File: config.mk
export PLATFORM = asap7
export DESIGN_NAME = multicycle_control
export DESIGN_NICKNAME = d
export VERILOG_FILES = /design/src/rtl/multicycle_control.sv
export SDC_FILE = /design/constraint.sdc
export NUM_CORES = 1
export LEC_CHECK = 0
export ABC_CLOCK_PERIOD_IN_PS = 348
export BUFFER_PORTS_ARGS = -buffer_cell BUFx4_ASAP7_75t_R
export CAP_MARGIN = 30
export CORE_ASPECT_RATIO = 0.75
export CORE_MARGIN = 1.2
export CORE_UTILIZATION = 46
export CORNER = WC
export DETAILED_ROUTE_END_ITERATION = 12
export PLACE_DENSITY = 0.85
export SYNTH_ARGS = -nofsm -noshare
export SYNTH_HDL_FRONTEND = slang
export SYNTH_SLANG_ARGS = --single-unit
File: constraint.sdc
# times in ps, capacitances in fF
create_clock -name clk -period 348 [get_ports clk]
set_input_delay 17.4 -clock clk [delete_from_list [all_inputs] [get_ports clk]]
set_output_delay 17.4 -clock clk [all_outputs]
set_load 1 [all_outputs]
File: src/rtl/multicycle_control.sv
`timescale 1ns/1ps
`default_nettype none
// ============================================================================
//  Module   : multicycle_control
//  Purpose  : Main control FSM for a multicycle RV32I-subset datapath
//             (lw, sw, R-type, I-type ALU, jal, beq). Moore state outputs
//             drive the datapath muxes and enables; ALU decoder and
//             immediate-format select are combinational.
//  Ports    : clk, reset (sync, active-high)
//             op[6:0], funct3[2:0], funct7b5, Zero          - decode inputs
//             PCWrite, AdrSrc, MemWrite, IRWrite, RegWrite  - enables/select
//             ResultSrc, ALUSrcA, ALUSrcB, ImmSrc [1:0]     - mux selects
//             ALUControl[2:0], Illegal, InstrDone, State[3:0]
//  Revision : 1.0  initial release
// ============================================================================
module multicycle_control #(
    parameter int ILLEGAL_HALT = 0
) (
    input  logic       clk,
    input  logic       reset,
    input  logic [6:0] op,
    input  logic [2:0] funct3,
    input  logic       funct7b5,
    input  logic       Zero,
    output logic       PCWrite,
    output logic       AdrSrc,
    output logic       MemWrite,
    output logic       IRWrite,
    output logic       RegWrite,
    output logic [1:0] ResultSrc,
    output logic [1:0] ALUSrcA,
    output logic [1:0] ALUSrcB,
    output logic [1:0] ImmSrc,
    output logic [2:0] ALUControl,
    output logic       Illegal,
    output logic       InstrDone,
    output logic [3:0] State
);

    localparam logic [6:0] c_OP_LW  = 7'b0000011;
    localparam logic [6:0] c_OP_SW  = 7'b0100011;
    localparam logic [6:0] c_OP_R   = 7'b0110011;
    localparam logic [6:0] c_OP_I   = 7'b0010011;
    localparam logic [6:0] c_OP_JAL = 7'b1101111;
    localparam logic [6:0] c_OP_BEQ = 7'b1100011;

    typedef enum logic [3:0] {
        S_FETCH    = 4'd0,
        S_DECODE   = 4'd1,
        S_MEMADR   = 4'd2,
        S_MEMREAD  = 4'd3,
        S_MEMWB    = 4'd4,
        S_MEMWRITE = 4'd5,
        S_EXECR    = 4'd6,
        S_ALUWB    = 4'd7,
        S_EXECI    = 4'd8,
        S_JAL      = 4'd9,
        S_BEQ      = 4'd10,
        S_HALT     = 4'd11
    } state_t;

    state_t     r_state;
    state_t     w_next;
    state_t     w_out_state;
    logic       w_supported;
    logic       w_pc_update;
    logic       w_branch;
    logic [1:0] w_aluop;

    assign w_supported = (op == c_OP_LW) || (op == c_OP_SW) || (op == c_OP_R) ||
                         (op == c_OP_I)  || (op == c_OP_JAL) || (op == c_OP_BEQ);

    // State register
    always_ff @(posedge clk) begin
        if (reset) begin
            r_state <= S_FETCH;
        end else begin
            r_state <= w_next;
        end
    end

    // Next-state logic; codes 12-15 fall through to Fetch via default
    always_comb begin
        w_next = S_FETCH;
        case (r_state)
            S_FETCH:    w_next = S_DECODE;
            S_DECODE: begin
                if ((op == c_OP_LW) || (op == c_OP_SW)) w_next = S_MEMADR;
                else if (op == c_OP_R)                  w_next = S_EXECR;
                else if (op == c_OP_I)                  w_next = S_EXECI;
                else if (op == c_OP_JAL)                w_next = S_JAL;
                else if (op == c_OP_BEQ)                w_next = S_BEQ;
                else if (ILLEGAL_HALT != 0)             w_next = S_HALT;
                else                                    w_next = S_FETCH;
            end
            S_MEMADR:   w_next = (op == c_OP_SW) ? S_MEMWRITE : S_MEMREAD;
            S_MEMREAD:  w_next = S_MEMWB;
            S_EXECR:    w_next = S_ALUWB;
            S_EXECI:    w_next = S_ALUWB;
            S_JAL:      w_next = S_ALUWB;
            S_HALT:     w_next = S_HALT;
            default:    w_next = S_FETCH;
        endcase
    end

    // While reset is held the selects present Fetch values regardless of the
    // register contents, and every enable is gated off below.
    assign w_out_state = reset ? S_FETCH : r_state;

    always_comb begin
        w_pc_update = 1'b0;
        w_branch    = 1'b0;
        w_aluop     = 2'b00;
        AdrSrc      = 1'b0;
        MemWrite    = 1'b0;
        IRWrite     = 1'b0;
        RegWrite    = 1'b0;
        ResultSrc   = 2'b00;
        ALUSrcA     = 2'b00;
        ALUSrcB     = 2'b00;
        case (w_out_state)
            S_FETCH: begin
                IRWrite     = 1'b1;
                ALUSrcB     = 2'b10;
                ResultSrc   = 2'b10;
                w_pc_update = 1'b1;
            end
            S_DECODE: begin
                ALUSrcA = 2'b01;
                ALUSrcB = 2'b01;
            end
            S_MEMADR: begin
                ALUSrcA = 2'b10;
                ALUSrcB = 2'b01;
            end
            S_MEMREAD:  AdrSrc = 1'b1;
            S_MEMWB: begin
                ResultSrc = 2'b01;
                RegWrite  = 1'b1;
            end
            S_MEMWRITE: begin
                AdrSrc   = 1'b1;
                MemWrite = 1'b1;
            end
            S_EXECR: begin
                ALUSrcA = 2'b10;
                w_aluop = 2'b10;
            end
            S_ALUWB:    RegWrite = 1'b1;
            S_EXECI: begin
                ALUSrcA = 2'b10;
                ALUSrcB = 2'b01;
                w_aluop = 2'b10;
            end
            S_JAL: begin
                ALUSrcA     = 2'b01;
                ALUSrcB     = 2'b10;
                w_pc_update = 1'b1;
            end
            S_BEQ: begin
                ALUSrcA  = 2'b10;
                w_aluop  = 2'b01;
                w_branch = 1'b1;
            end
            default: ;
        endcase
        if (reset) begin
            IRWrite     = 1'b0;
            w_pc_update = 1'b0;
        end
    end

    assign PCWrite = w_pc_update | (w_branch & Zero);

    // ALU decoder; subtract for R-type only (op[5] distinguishes R from I)
    always_comb begin
        ALUControl = 3'b000;
        case (w_aluop)
            2'b01: ALUControl = 3'b001;
            2'b10: begin
                case (funct3)
                    3'b000:  ALUControl = (op[5] & funct7b5) ? 3'b001 : 3'b000;
                    3'b010:  ALUControl = 3'b101;
                    3'b110:  ALUControl = 3'b011;
                    3'b111:  ALUControl = 3'b010;
                    default: ALUControl = 3'b000;
                endcase
            end
            default: ALUControl = 3'b000;
        endcase
    end

    always_comb begin
        ImmSrc = 2'b00;
        if (op == c_OP_SW)       ImmSrc = 2'b01;
        else if (op == c_OP_BEQ) ImmSrc = 2'b10;
        else if (op == c_OP_JAL) ImmSrc = 2'b11;
    end

    assign Illegal   = ~reset & (r_state == S_DECODE) & ~w_supported;
    assign InstrDone = ~reset & ((r_state == S_MEMWB) || (r_state == S_MEMWRITE) ||
                                 (r_state == S_ALUWB) || (r_state == S_BEQ));
    assign State     = r_state;

endmodule
`default_nettype wire
; Word level (Yosys, flattened, before mapping)
; Cells that the tools add are included.
[op_classes]
eq_ne = 32
mux = 26
reduce_logical = 19
bitwise_logic = 8
[ops]
columns = operator, n
row1 = $eq A4 B3 Y1 const B, 8
row2 = $eq A4 B4 Y1 const B, 7
row3 = $mux W4, 6
row4 = $pmux W4 S6, 1
row5 = $eq A4 B2 Y1 const B, 4
row6 = $pmux W2 S2, 4
row7 = $eq A7 B6 Y1 const B, 2
row8 = $eq A7 B7 Y1 const B, 2
row9 = $pmux W3 S4, 1
row10 = $reduce_or A2 Y1, 5
row11 = $mux W1, 9
row12 = $eq A4 B1 Y1 const B, 2
row13 = $logic_not A4 Y1, 2
row14 = $logic_or A1 B1 Y1, 8
row15 = $eq A7 B2 Y1 const B, 1
row16 = $eq A7 B5 Y1 const B, 1
row17 = $eq A3 B3 Y1 const B, 2
row18 = $mux W2, 3
row19 = $pmux W3 S2, 1
row20 = $reduce_or A3 Y1, 2
row21 = $and A1 B1 Y1, 5
row22 = $reduce_or A4 Y1, 1
row23 = $eq A3 B2 Y1 const B, 1
row24 = $logic_not A3 Y1, 1
row25 = other kinds (5), 6
[word_totals]
wordCells = 86
register_bits = 4
output_inout_bits = 22

; Depth between registers and ports, before layout
; Gate-level depths: netlist (run 1).
[logic_depth]
ltp_word = 8
ltp_mapped = 5

; Worst setup path after synthesis (run 1)
; OpenSTA, ideal clock, no wires.
[synth_timing]
path_kind = register to register
start = reg r_state[1], in the netlist State[1]
end = reg r_state[3], in the netlist State[3]
arrival_time_ps = 280.4
slack_ps = 39.4
required_time_ps = 319.8
path_stages_with_launch = 6
period_less_slack_ps = 308.6
setup_time_ps = 28.2
path_cell_list = DFFHQNx1 > INVx3 > BUFx6f > OR5x1 > AOI221x1 > OA21x2
[synth_between]
elab_chain_cells = 3
word_cells_on_any_way = 10
classes_between = eq/ne: 7 / mux: 1 / reduce/logical: 2
[synth_rtl]
columns = element, line_no
row1 = "start, declared", 62  ; state_t r_state;
row2 = "start signal, assigned", 78  ; r_state <= w_next;
row3 = $eq A4 B4 Y1 / $eq A4 B3 Y1 (equally long branches), 85  ; case (r_state)
row4 = $reduce_or A3 Y1 (no source line), -
row5 = $pmux W4 S6 (*), 85
; Mark *: on every way between the ends. The rest lies on a longest branch, timed or not.
; A chain may end at the register's enable or synchronous reset.

; Worst setup path after layout (run 1)
[layout_timing]
start = reg r_state[1], in the netlist State[1]
end = out ALUControl[2]
[layout_between]
elab_chain_cells = 6
word_cells_on_any_way = 9
classes_between = eq/ne: 5 / mux: 3 / reduce/logical: 1
[layout_rtl]
columns = element, line_no
row1 = $mux W4 (*), 108  ; assign w_out_state = reset ? S_FETCH : r_state;
row2 = $eq A4 B4 Y1 / $eq A4 B3 Y1 (equally long branches), 121  ; case (w_out_state)
row3 = $reduce_or A2 Y1 (no source line), -
row4 = $pmux W2 S2 (*), 121
row5 = $eq A2 B2 Y1 / $eq A2 B1 Y1 (equally long branches), 178  ; case (w_aluop)
row6 = $pmux W3 S2 (*), 178
row7 = "end, declared", 34  ; output logic [2:0] ALUControl,
; Marked as above.

==> results.py, run 1 <==
metrics = {
    "sta": {
        "final.period_utilization_pct": 105.6,
        "final.setup_skew_ps": 2.826,
        "layout_setup_ws_ps": -19.49,
        "tns_ps": -93.26,
        "setup_violations": 10,
        "final_max_slew_viol_count": 0,
        "max_freq_mhz": 2721,
        "grt_setup_unrepaired": "true",
        "fin_crit_ps": 367.5,
        "slew_headroom_pct": 70.01,
        "worstMarginPinSlew_ps": 95.98,
        "final_hold_viol_count": 0,
    },
    "final_layout": {
        "n_antenna_cell": 0,
        "area.growth.synth_to_final_pct": 60.91,
        "fillers": 92,
        "fin_nets": 166,
        "final_layout_size_suffix_gt1_share_pct": 60.00,
        "design_area_um2": 16.56,
        "fin_cells": 178,
        "largest_reg_flops": 4,
    },
    "die": {
        "ios": 36,
        "die_y_um": 6.497,
        "rows": 14,
        "core_um2": 20.41,
        "start_util_pct": 50.43,
        "die_area_um2": 51.08,
        "die_w_um": 7.862,
    },
    "logic_synthesis": {
        "synth-seq-cells": 4,
        "synth_largest_area_cell": "AND3x1",
        "syn_nets": 113,
        "avgSynthCellArea_um2": 0.1040,
        "synthArstFlopShare_pct": 0,
        "synth-main-ff-cell": "DFFHQNx1",
        "yosys_warnings": 1,
        "synthTopCellsByCount": "AND3x1 (19), AO21x1 (13), AND2x2 (7), INVx1 (7), OA21x2 (6)",
        "synthTopCellsByArea": "AND3x1 (16%), DFFHQNx1 (11%), AO21x1 (11%), XOR2x2 (6.2%), AND2x2 (5.9%)",
        "synthCells": 99,
        "yosysUniqueCellTypes": 27,
        "yosysSeqAreaShare_pct": 11.33,
        "yosysTopAreaCellShare_pct": 16.15,
        "synth_area_um2": 10.29,
        "synth_most_common_cell": "AND3x1",
    },
    "power_and_ir_drop": {
        "power.leakage_uw": 0.2881,
        "pwr_density_cell_mw_per_mm2": 2779,
        "peakVddDrop_mv": 1.430,
        "total_power_uw": 46.03,
    },
    "worst_hold_path": {
        "holdCritPathClass": "input port to register",
        "min_to": "State[0]",
        "hold-path-cell-count": 3,
        "worstHoldStart": "reset",
    },
    "route": {
        "dr.pass1.iters": 2,
        "wire_per_inst_um": 1.888,
        "ant_nets": 0,
        "avgViaCountPerCell": 6.893,
        "totalWireLength_um": 336,
        "drc": 0,
        "vias": 1227,
        "initialDrtViolationCount": 15,
    },
    "global_route": {
        "grt_use_m4_pct": 2.743,
        "grt_overflow": 0,
        "grt_use_total_pct": 7.322,
        "busiest_layer": "M2",
        "grt_pass1_vias": 1061,
        "grt_max_degree": 13,
        "use_m2_pct": 15.79,
        "grt_pass1_wl_um": 475,
        "use_m3_pct": 13.79,
    },
    "clock_network": {
        "clkSlewWorstSetupHoldPaths_ps": 15,
        "htreeDepth": 1,
        "insertion_delay_ps": 54,
        "numClockSinks": 4,
        "cts_made_buffers": 3,
        "cts_buffer_depth": 2,
        "cts_root_buf": "BUFx2",
        "cts_tree": "built",
        "postCtsHoldBufs": 0,
    },
    "setup_path": {
        "start_kind": "register",
        "cp.arrival_ps": 350,
        "crit_fanout": 9,
        "regToRegEndpoint": "State[2]",
        "rr_worst_depth": 7,
        "r2r_slack_ps": 11,
        "end_kind": "output port",
        "required_ps": 331,
        "crit_type": "register to output port",
        "r2r-start": "State[2]",
    },
    "placement": {
        "place_inst": 162,
        "port_buffers": 35,
        "postPlaceCellArea_um2": 14.58,
        "dp.final_hpwl_um": 228,
        "place_ws_ps": 30.70,
        "routabilityCongestion": 0.5254,
    },
    "status": {
        "status": "finished, violations left",
        "violations": "setup timing",
    },
    "flow_run": {
        "max_cap_viol_count": 0,
    },
}
==> layer usage <==
layer,part of all wire [%],wire length [um]
M7,0,0
M6,0,0
M5,6.0,20
M4,15,49
M3,45,152
M2,34,115
==> how the worst max path moves through the flow <==
stage	start	end	slack [ps]	depth (start not counted)
final	State[1]	ALUControl[2]	-19	5
after global routing	State[1]	ALUControl[2]	-31	5
after CTS	State[3]	ALUControl[2]	-16	5
after detailed placement	State[3]	ALUControl[2]	31	5
after global placement	State[3]	ALUControl[2]	38	5
after floorplan	State[1]	State[3]	39	5
==> timing repair <==
action | CTS | global route
pin swaps | 5 | 6
gates resized for setup | 9 | 16
setup endpoints to repair | 11 | 14
setup buffers | 6 | 7
==> area by class of cell <==
class	count	area [um2]	area share [%]
well taps	28	0.8165	4.930
flip-flops and latches	4	1.166	7.042
inverters	11	0.5686	3.433
clock buffers	3	0.2187	1.320
repair buffers	55	5.657	34.15
multi-input cells	77	8.136	49.12
==> layout by cell type, fill, tap and decap left out, types with 3 or more instances in the layout <==
cell	Yosys	routed
AND4x1	5	5
NOR2x1	3	3
BUFx3	2	8
XOR2x2	4	4
DFFHQNx1	4	4
AND2x2	7	6
AND3x1	19	18
INVx1	7	7
BUFx6f	3	5
OR2x2	3	3
BUFx4	0	25
OA21x2	6	6
BUFx4f	0	10
AO21x1	13	13
BUFx2	2	10
==> critical path, cell delays in order, from the launching register on <==
cell and delay, ps:
DFFHQNx1 98, BUFx6f 44, AND3x1 42, OA21x2 38, AND4x1 45, BUFx4f 28
==> where the power goes <==
part | internal, uW | leakage (uW) | switching [uW]
clock | 6.75 | 0.00283 | 5.19
combinational | 13.0 | 0.275 | 9.23
sequential | 11.2 | 0.0105 | 0.427
==> kinds of logic after synthesis <==
logic type / Yosys count / share of synthesized area, %
AO/OA/AOI/OAI: 24 / 24.79
XOR/XNOR: 4 / 6.232
adder cells (fa/ha/maj): 1 / 1.275
buffers and inverters: 18 / 12.89
flip-flops: 4 / 11.33
AND/OR/NAND/NOR: 48 / 43.48
==> per-stage QoR <==
stage / hold WS, ps / utilization, %
3_5_place_dp: 108.8 / 71.43
6_report: 54.08 / 81.14
3_3_place_gp: 109.3 / 71.43
4_1_cts: 52.66 / 76.07
2_1_floorplan: 54.92 / -
5_1_grt: 52.68 / 81.14
Power figures use the tool's default switching activity.
==> inputs of run 2 (changes only) <==
Settings changed: SKIP_CTS_REPAIR_TIMING set to 1, SLEW_MARGIN set to 20.
==> results.py, run 2 (same netlist as run 1, synthesis figures left out) <==
metrics = {
    "sta": {
        "max_freq_mhz": 2711,
        "worstMarginPinSlew_ps": 94.21,
        "whs_ps": 56.21,
        "final.setup_skew_ps": 4.111,
        "fin_crit_ps": 368.8,
        "setup_violations": 14,
        "slew_headroom_pct": 70.56,
        "final_hold_viol_count": 0,
        "layout_setup_ws_ps": -20.81,
        "final.period_utilization_pct": 106.0,
        "final_max_slew_viol_count": 0,
        "grt_setup_unrepaired": "true",
    },
    "setup_path": {
        "path_delay_family": "flip-flops",
        "crit_slowest_cell": "DFFHQNx1",
        "crit_path_max_incr_delay_ps": 102,
        "required_ps": 331,
        "crit_type": "register to output port",
        "cp.arrival_ps": 351,
        "r2r-start": "State[3]",
        "cp_common_cell": "BUFx3",
        "crit_buf_inv": 3,
        "crit_fanout": 5,
        "start_kind": "register",
        "crit_chain": "BUFx3 > BUFx3 > AND4x1 > AND3x1 > BUFx4f",
        "cp-startpoint": "State[3]",
        "end_kind": "output port",
    },
    "global_route": {
        "use_m2_pct": 15.42,
        "grt_use_total_pct": 6.948,
        "grt_max_degree": 13,
        "busiest_layer": "M2",
        "grt_pass1_vias": 1029,
        "use_m3_pct": 12.66,
        "grt_use_m4_pct": 2.411,
        "grt_overflow": 0,
        "grt_pass1_wl_um": 450,
    },
    "flow_run": {
        "max_cap_viol_count": 0,
    },
    "final_layout": {
        "final_common_cell": "BUFx4",
        "final_cell_mix": "BUFx4 (29), AND3x1 (19), BUFx2 (14), AO21x1 (13)",
        "multi_input_area_um2": 7.961,
        "n_antenna_cell": 0,
        "fin_cells": 180,
        "fillers": 97,
        "layout.area.seq_um2": 1.166,
        "final_layout_size_suffix_gt1_share_pct": 59.21,
        "fin_nets": 168,
        "largest_reg_flops": 4,
        "area.growth.synth_to_final_pct": 59.78,
    },
    "worst_hold_path": {
        "holdCritPathClass": "input port to register",
        "worstHoldStart": "reset",
    },
    "die": {
        "die_area_um2": 51.08,
        "ios": 36,
        "start_util_pct": 50.43,
        "die_y_um": 6.497,
        "rows": 14,
        "die_w_um": 7.862,
        "core_um2": 20.41,
    },
    "route": {
        "totalWireLength_um": 328,
        "vias": 1218,
        "avgViaCountPerCell": 6.767,
        "wire_per_inst_um": 1.822,
        "dr.pass1.iters": 4,
        "ant_nets": 0,
        "initialDrtViolationCount": 56,
        "drc": 0,
    },
    "clock_network": {
        "numClockSinks": 4,
        "insertion_delay_ps": 53,
        "clkSlewWorstSetupHoldPaths_ps": 19,
        "cts_made_buffers": 3,
        "cts_root_buf": "BUFx2",
        "cts_buffer_depth": 2,
        "htreeDepth": 1,
        "cts_tree": "built",
    },
    "power_and_ir_drop": {
        "clkPwrFrac_pct": 25.7,
        "power.leakage_uw": 0.2843,
        "p_int_uw": 31.12,
        "switching_share_pct": 31.87,
        "combinationalPowerShare_pct": 49.1,
        "pwr_density_cell_mw_per_mm2": 2803,
        "switchingPower_uw": 14.69,
        "peakVddDrop_mv": 1.409,
        "p_seq_share_pct": 25.1,
    },
    "status": {
        "status": "finished, violations left",
        "violations": "setup timing",
    },
    "placement": {
        "place_inst": 162,
        "routabilityCongestion": 0.5254,
        "port_buffers": 35,
        "dp.final_hpwl_um": 228,
    },
}
## run 2: power groups by stage
stage | clock network, uW | registers [uW] | logic, uW
2_1_floorplan | 0 | 11.7 | 11.0
3_3_place_gp | 0 | 11.9 | 18.9
3_5_place_dp | 0 | 11.9 | 19.0
4_1_cts | 11.5 | 11.6 | 19.1
5_1_grt | 12.3 | 11.6 | 23.6
6_report | 11.9 | 11.6 | 22.6
## run 2: through the flow
stage	total power, uW	utilization (%)	worst slack [ps]	setup TNS (ps)	instance area (um2)
6_report	46.10	80.57	-20.81	-150.1	16.45
5_1_grt	47.47	80.57	-30.91	-281.5	16.45
4_1_cts	42.24	72.50	-28.17	-157.2	14.80
3_5_place_dp	30.92	71.43	30.70	0	14.58
3_3_place_gp	30.72	71.43	38.02	0	14.58
2_1_floorplan	22.73	-	39.41	0	10.29
## run 2: tightest hold or removal path: stages
cell and delay [ps]:
BUFx4 29, INVx1 30, OA31x2 49
## run 2: per-layer routing
metal | vias to the layer above | wire (um)
M6 | 0 | 0
M3 | 130 | 152
M5 | 0 | 16
M1 | 463 | -
M2 | 601 | 114
M4 | 24 | 45
M7 | - | 0
## run 2: worst paths after layout
kind	end	slack (ps)	depth (start not counted)
min reg2reg	State[3]	155	3
max reg2reg	State[2]	13	6
min	State[0]	56	3
max	Illegal	-21	5
## run 2: cell type report
type                    count  area share (%)
repair buffers             57           34.75
well taps                  28           4.965
inverters                  11           3.457
flip-flops and latches      4           7.092
multi-input cells          77           48.40
clock buffers               3           1.330
==> inputs of run 3 (changes only) <==
Settings changed: BUFFER_PORTS_ARGS -buffer_cell BUFx4_ASAP7_75t_R to not set, DONT_BUFFER_PORTS set to 1, PLACE_DENSITY 0.85 to 0.7, RECOVER_POWER set to 25.
==> results.py, run 3 (same netlist as run 1, synthesis figures left out) <==
metrics = {
    "setup_path": {
        "crit_fanout": 7,
        "regToRegEndpoint": "State[2]",
        "crit_type": "register to output port",
        "required_ps": 331,
        "start_kind": "register",
        "rr_worst_depth": 5,
        "r2r_slack_ps": 10,
        "critPathCapture": "ALUSrcB[1]",
        "end_kind": "output port",
        "r2r-start": "State[3]",
        "cp-startpoint": "State[3]",
        "cp.arrival_ps": 336,
    },
    "global_route": {
        "grt_overflow": 0,
        "grt_max_degree": 12,
        "grt_use_total_pct": 6.058,
        "grt_pass1_vias": 892,
        "grt_pass1_wl_um": 389,
    },
    "final_layout": {
        "area.growth.synth_to_final_pct": 13.74,
        "final_layout_size_suffix_gt1_share_pct": 44.95,
        "largest_reg_flops": 4,
        "final_common_cell": "AND3x1",
        "fin_nets": 125,
        "final_cell_mix": "AND3x1 (19), BUFx2 (15), AO21x1 (13), INVx1 (7), AND2x2 (7)",
        "fillers": 108,
        "design_area_um2": 11.71,
        "n_antenna_cell": 0,
    },
    "sta": {
        "fin_crit_ps": 353.1,
        "worstMarginPinSlew_ps": 93.70,
        "final.setup_skew_ps": 1.948,
        "final_max_slew_viol_count": 0,
        "setup_violations": 2,
        "tns_ps": -6.692,
        "final.period_utilization_pct": 101.5,
        "max_freq_mhz": 2832,
        "slew_headroom_pct": 70.72,
        "layout_setup_ws_ps": -5.066,
        "grt_setup_unrepaired": "true",
        "final_hold_viol_count": 0,
    },
    "clock_network": {
        "cts_tree": "built",
        "numClockSinks": 4,
        "cts_buffer_depth": 2,
        "insertion_delay_ps": 50,
        "clkSlewWorstSetupHoldPaths_ps": 15,
        "htreeDepth": 1,
        "cts_root_buf": "BUFx2",
        "cts_made_buffers": 3,
    },
    "power_and_ir_drop": {
        "pwr_density_cell_mw_per_mm2": 3008,
        "switching_share_pct": 30.86,
        "total_power_uw": 35.21,
        "peakVddDrop_mv": 1.335,
        "combinationalPowerShare_pct": 35.1,
        "switchingPower_uw": 10.87,
        "p_seq_share_pct": 33.8,
        "power.leakage_uw": 0.1593,
        "p_int_uw": 24.19,
        "clkPwrFrac_pct": 31.1,
    },
    "route": {
        "dr.pass1.iters": 2,
        "wl_m3_um": 108,
        "drc": 0,
        "dr_wl_m4_um": 48,
        "ant_nets": 0,
        "vias": 1027,
        "avgViaCountPerCell": 7.496,
        "initialDrtViolationCount": 13,
        "wire_per_inst_um": 1.920,
        "totalWireLength_um": 263,
        "highest_layer": "M5",
        "wl_m2_um": 88,
    },
    "die": {
        "die_area_um2": 51.08,
        "rows": 14,
        "start_util_pct": 50.43,
        "die_y_um": 6.497,
        "die_w_um": 7.862,
        "ios": 36,
        "core_um2": 20.41,
    },
    "flow_run": {
        "max_cap_viol_count": 0,
    },
    "placement": {
        "postPlaceCellArea_um2": 10.86,
        "routabilityCongestion": 0.5048,
        "port_buffers": 0,
        "dp.final_hpwl_um": 207,
    },
    "worst_hold_path": {
        "holdCritPathClass": "input port to register",
        "worstHoldStart": "op[4]",
    },
    "status": {
        "violations": "setup timing",
        "status": "finished, violations left",
    },
}
-- run 3: power groups by stage --
| stage | registers [uW] | logic, uW | clock network (uW) |
|---|---|---|---|
| finish | 11.9 | 12.3 | 11.0 |
| global route | 11.9 | 13.0 | 11.7 |
| CTS | 11.9 | 11.7 | 10.8 |
| detailed placement | 12.1 | 11.6 | 0 |
| global placement | 12.1 | 11.5 | 0 |
| floorplan | 11.7 | 11.0 | 0 |
-- run 3: worst max-delay path: stages (launching register included) --
cell	delay (ps)
DFFHQNx1	107
BUFx2	48
AND3x2	53
AO21x1	43
AO21x1	33
-- run 3: area by class of cell --
type / instances / area [um2] / area share, %
Clock buffer: 3 / 0.2187 / 1.868
Sequential cell: 4 / 1.196 / 10.21
Multi-Input combinational cell: 77 / 7.800 / 66.63
Inverter: 11 / 0.5686 / 4.857
Timing Repair Buffer: 14 / 1.108 / 9.465
Tap cell: 28 / 0.8165 / 6.974
-- run 3: routing by layer --
layer | track usage (%) | up-vias
M1 | - | 377
M6 | 0 | 0
M4 | 5.071 | 20
M5 | 2.700 | 0
M7 | 0 | -
M2 | 12.27 | 525
M3 | 10.16 | 105
-- run 3: worst min-delay path by stage --
stage               depth (start not counted)       endpoint
finish                                      3       State[3]
global route                                3       State[3]
CTS                                         3       State[3]
detailed placement                          1  ALUControl[1]
global placement                            1  ALUControl[1]
floorplan                                   1  ALUControl[1]
-- run 3: per-stage QoR --
| step | instances | setup slack, ps | utilization, % | hold WS (ps) |
|---|---|---|---|---|
| after detailed placement | 127 | 25.22 | 53.21 | 57.46 |
| after CTS | 130 | -29.98 | 54.29 | 19.79 |
| after floorplan | 99 | 39.41 | - | 54.92 |
| final | 137 | -5.066 | 57.36 | 19.15 |
| after global placement | 127 | 23.14 | 53.21 | 56.80 |
| after global routing | 137 | -17.98 | 57.36 | 17.92 |
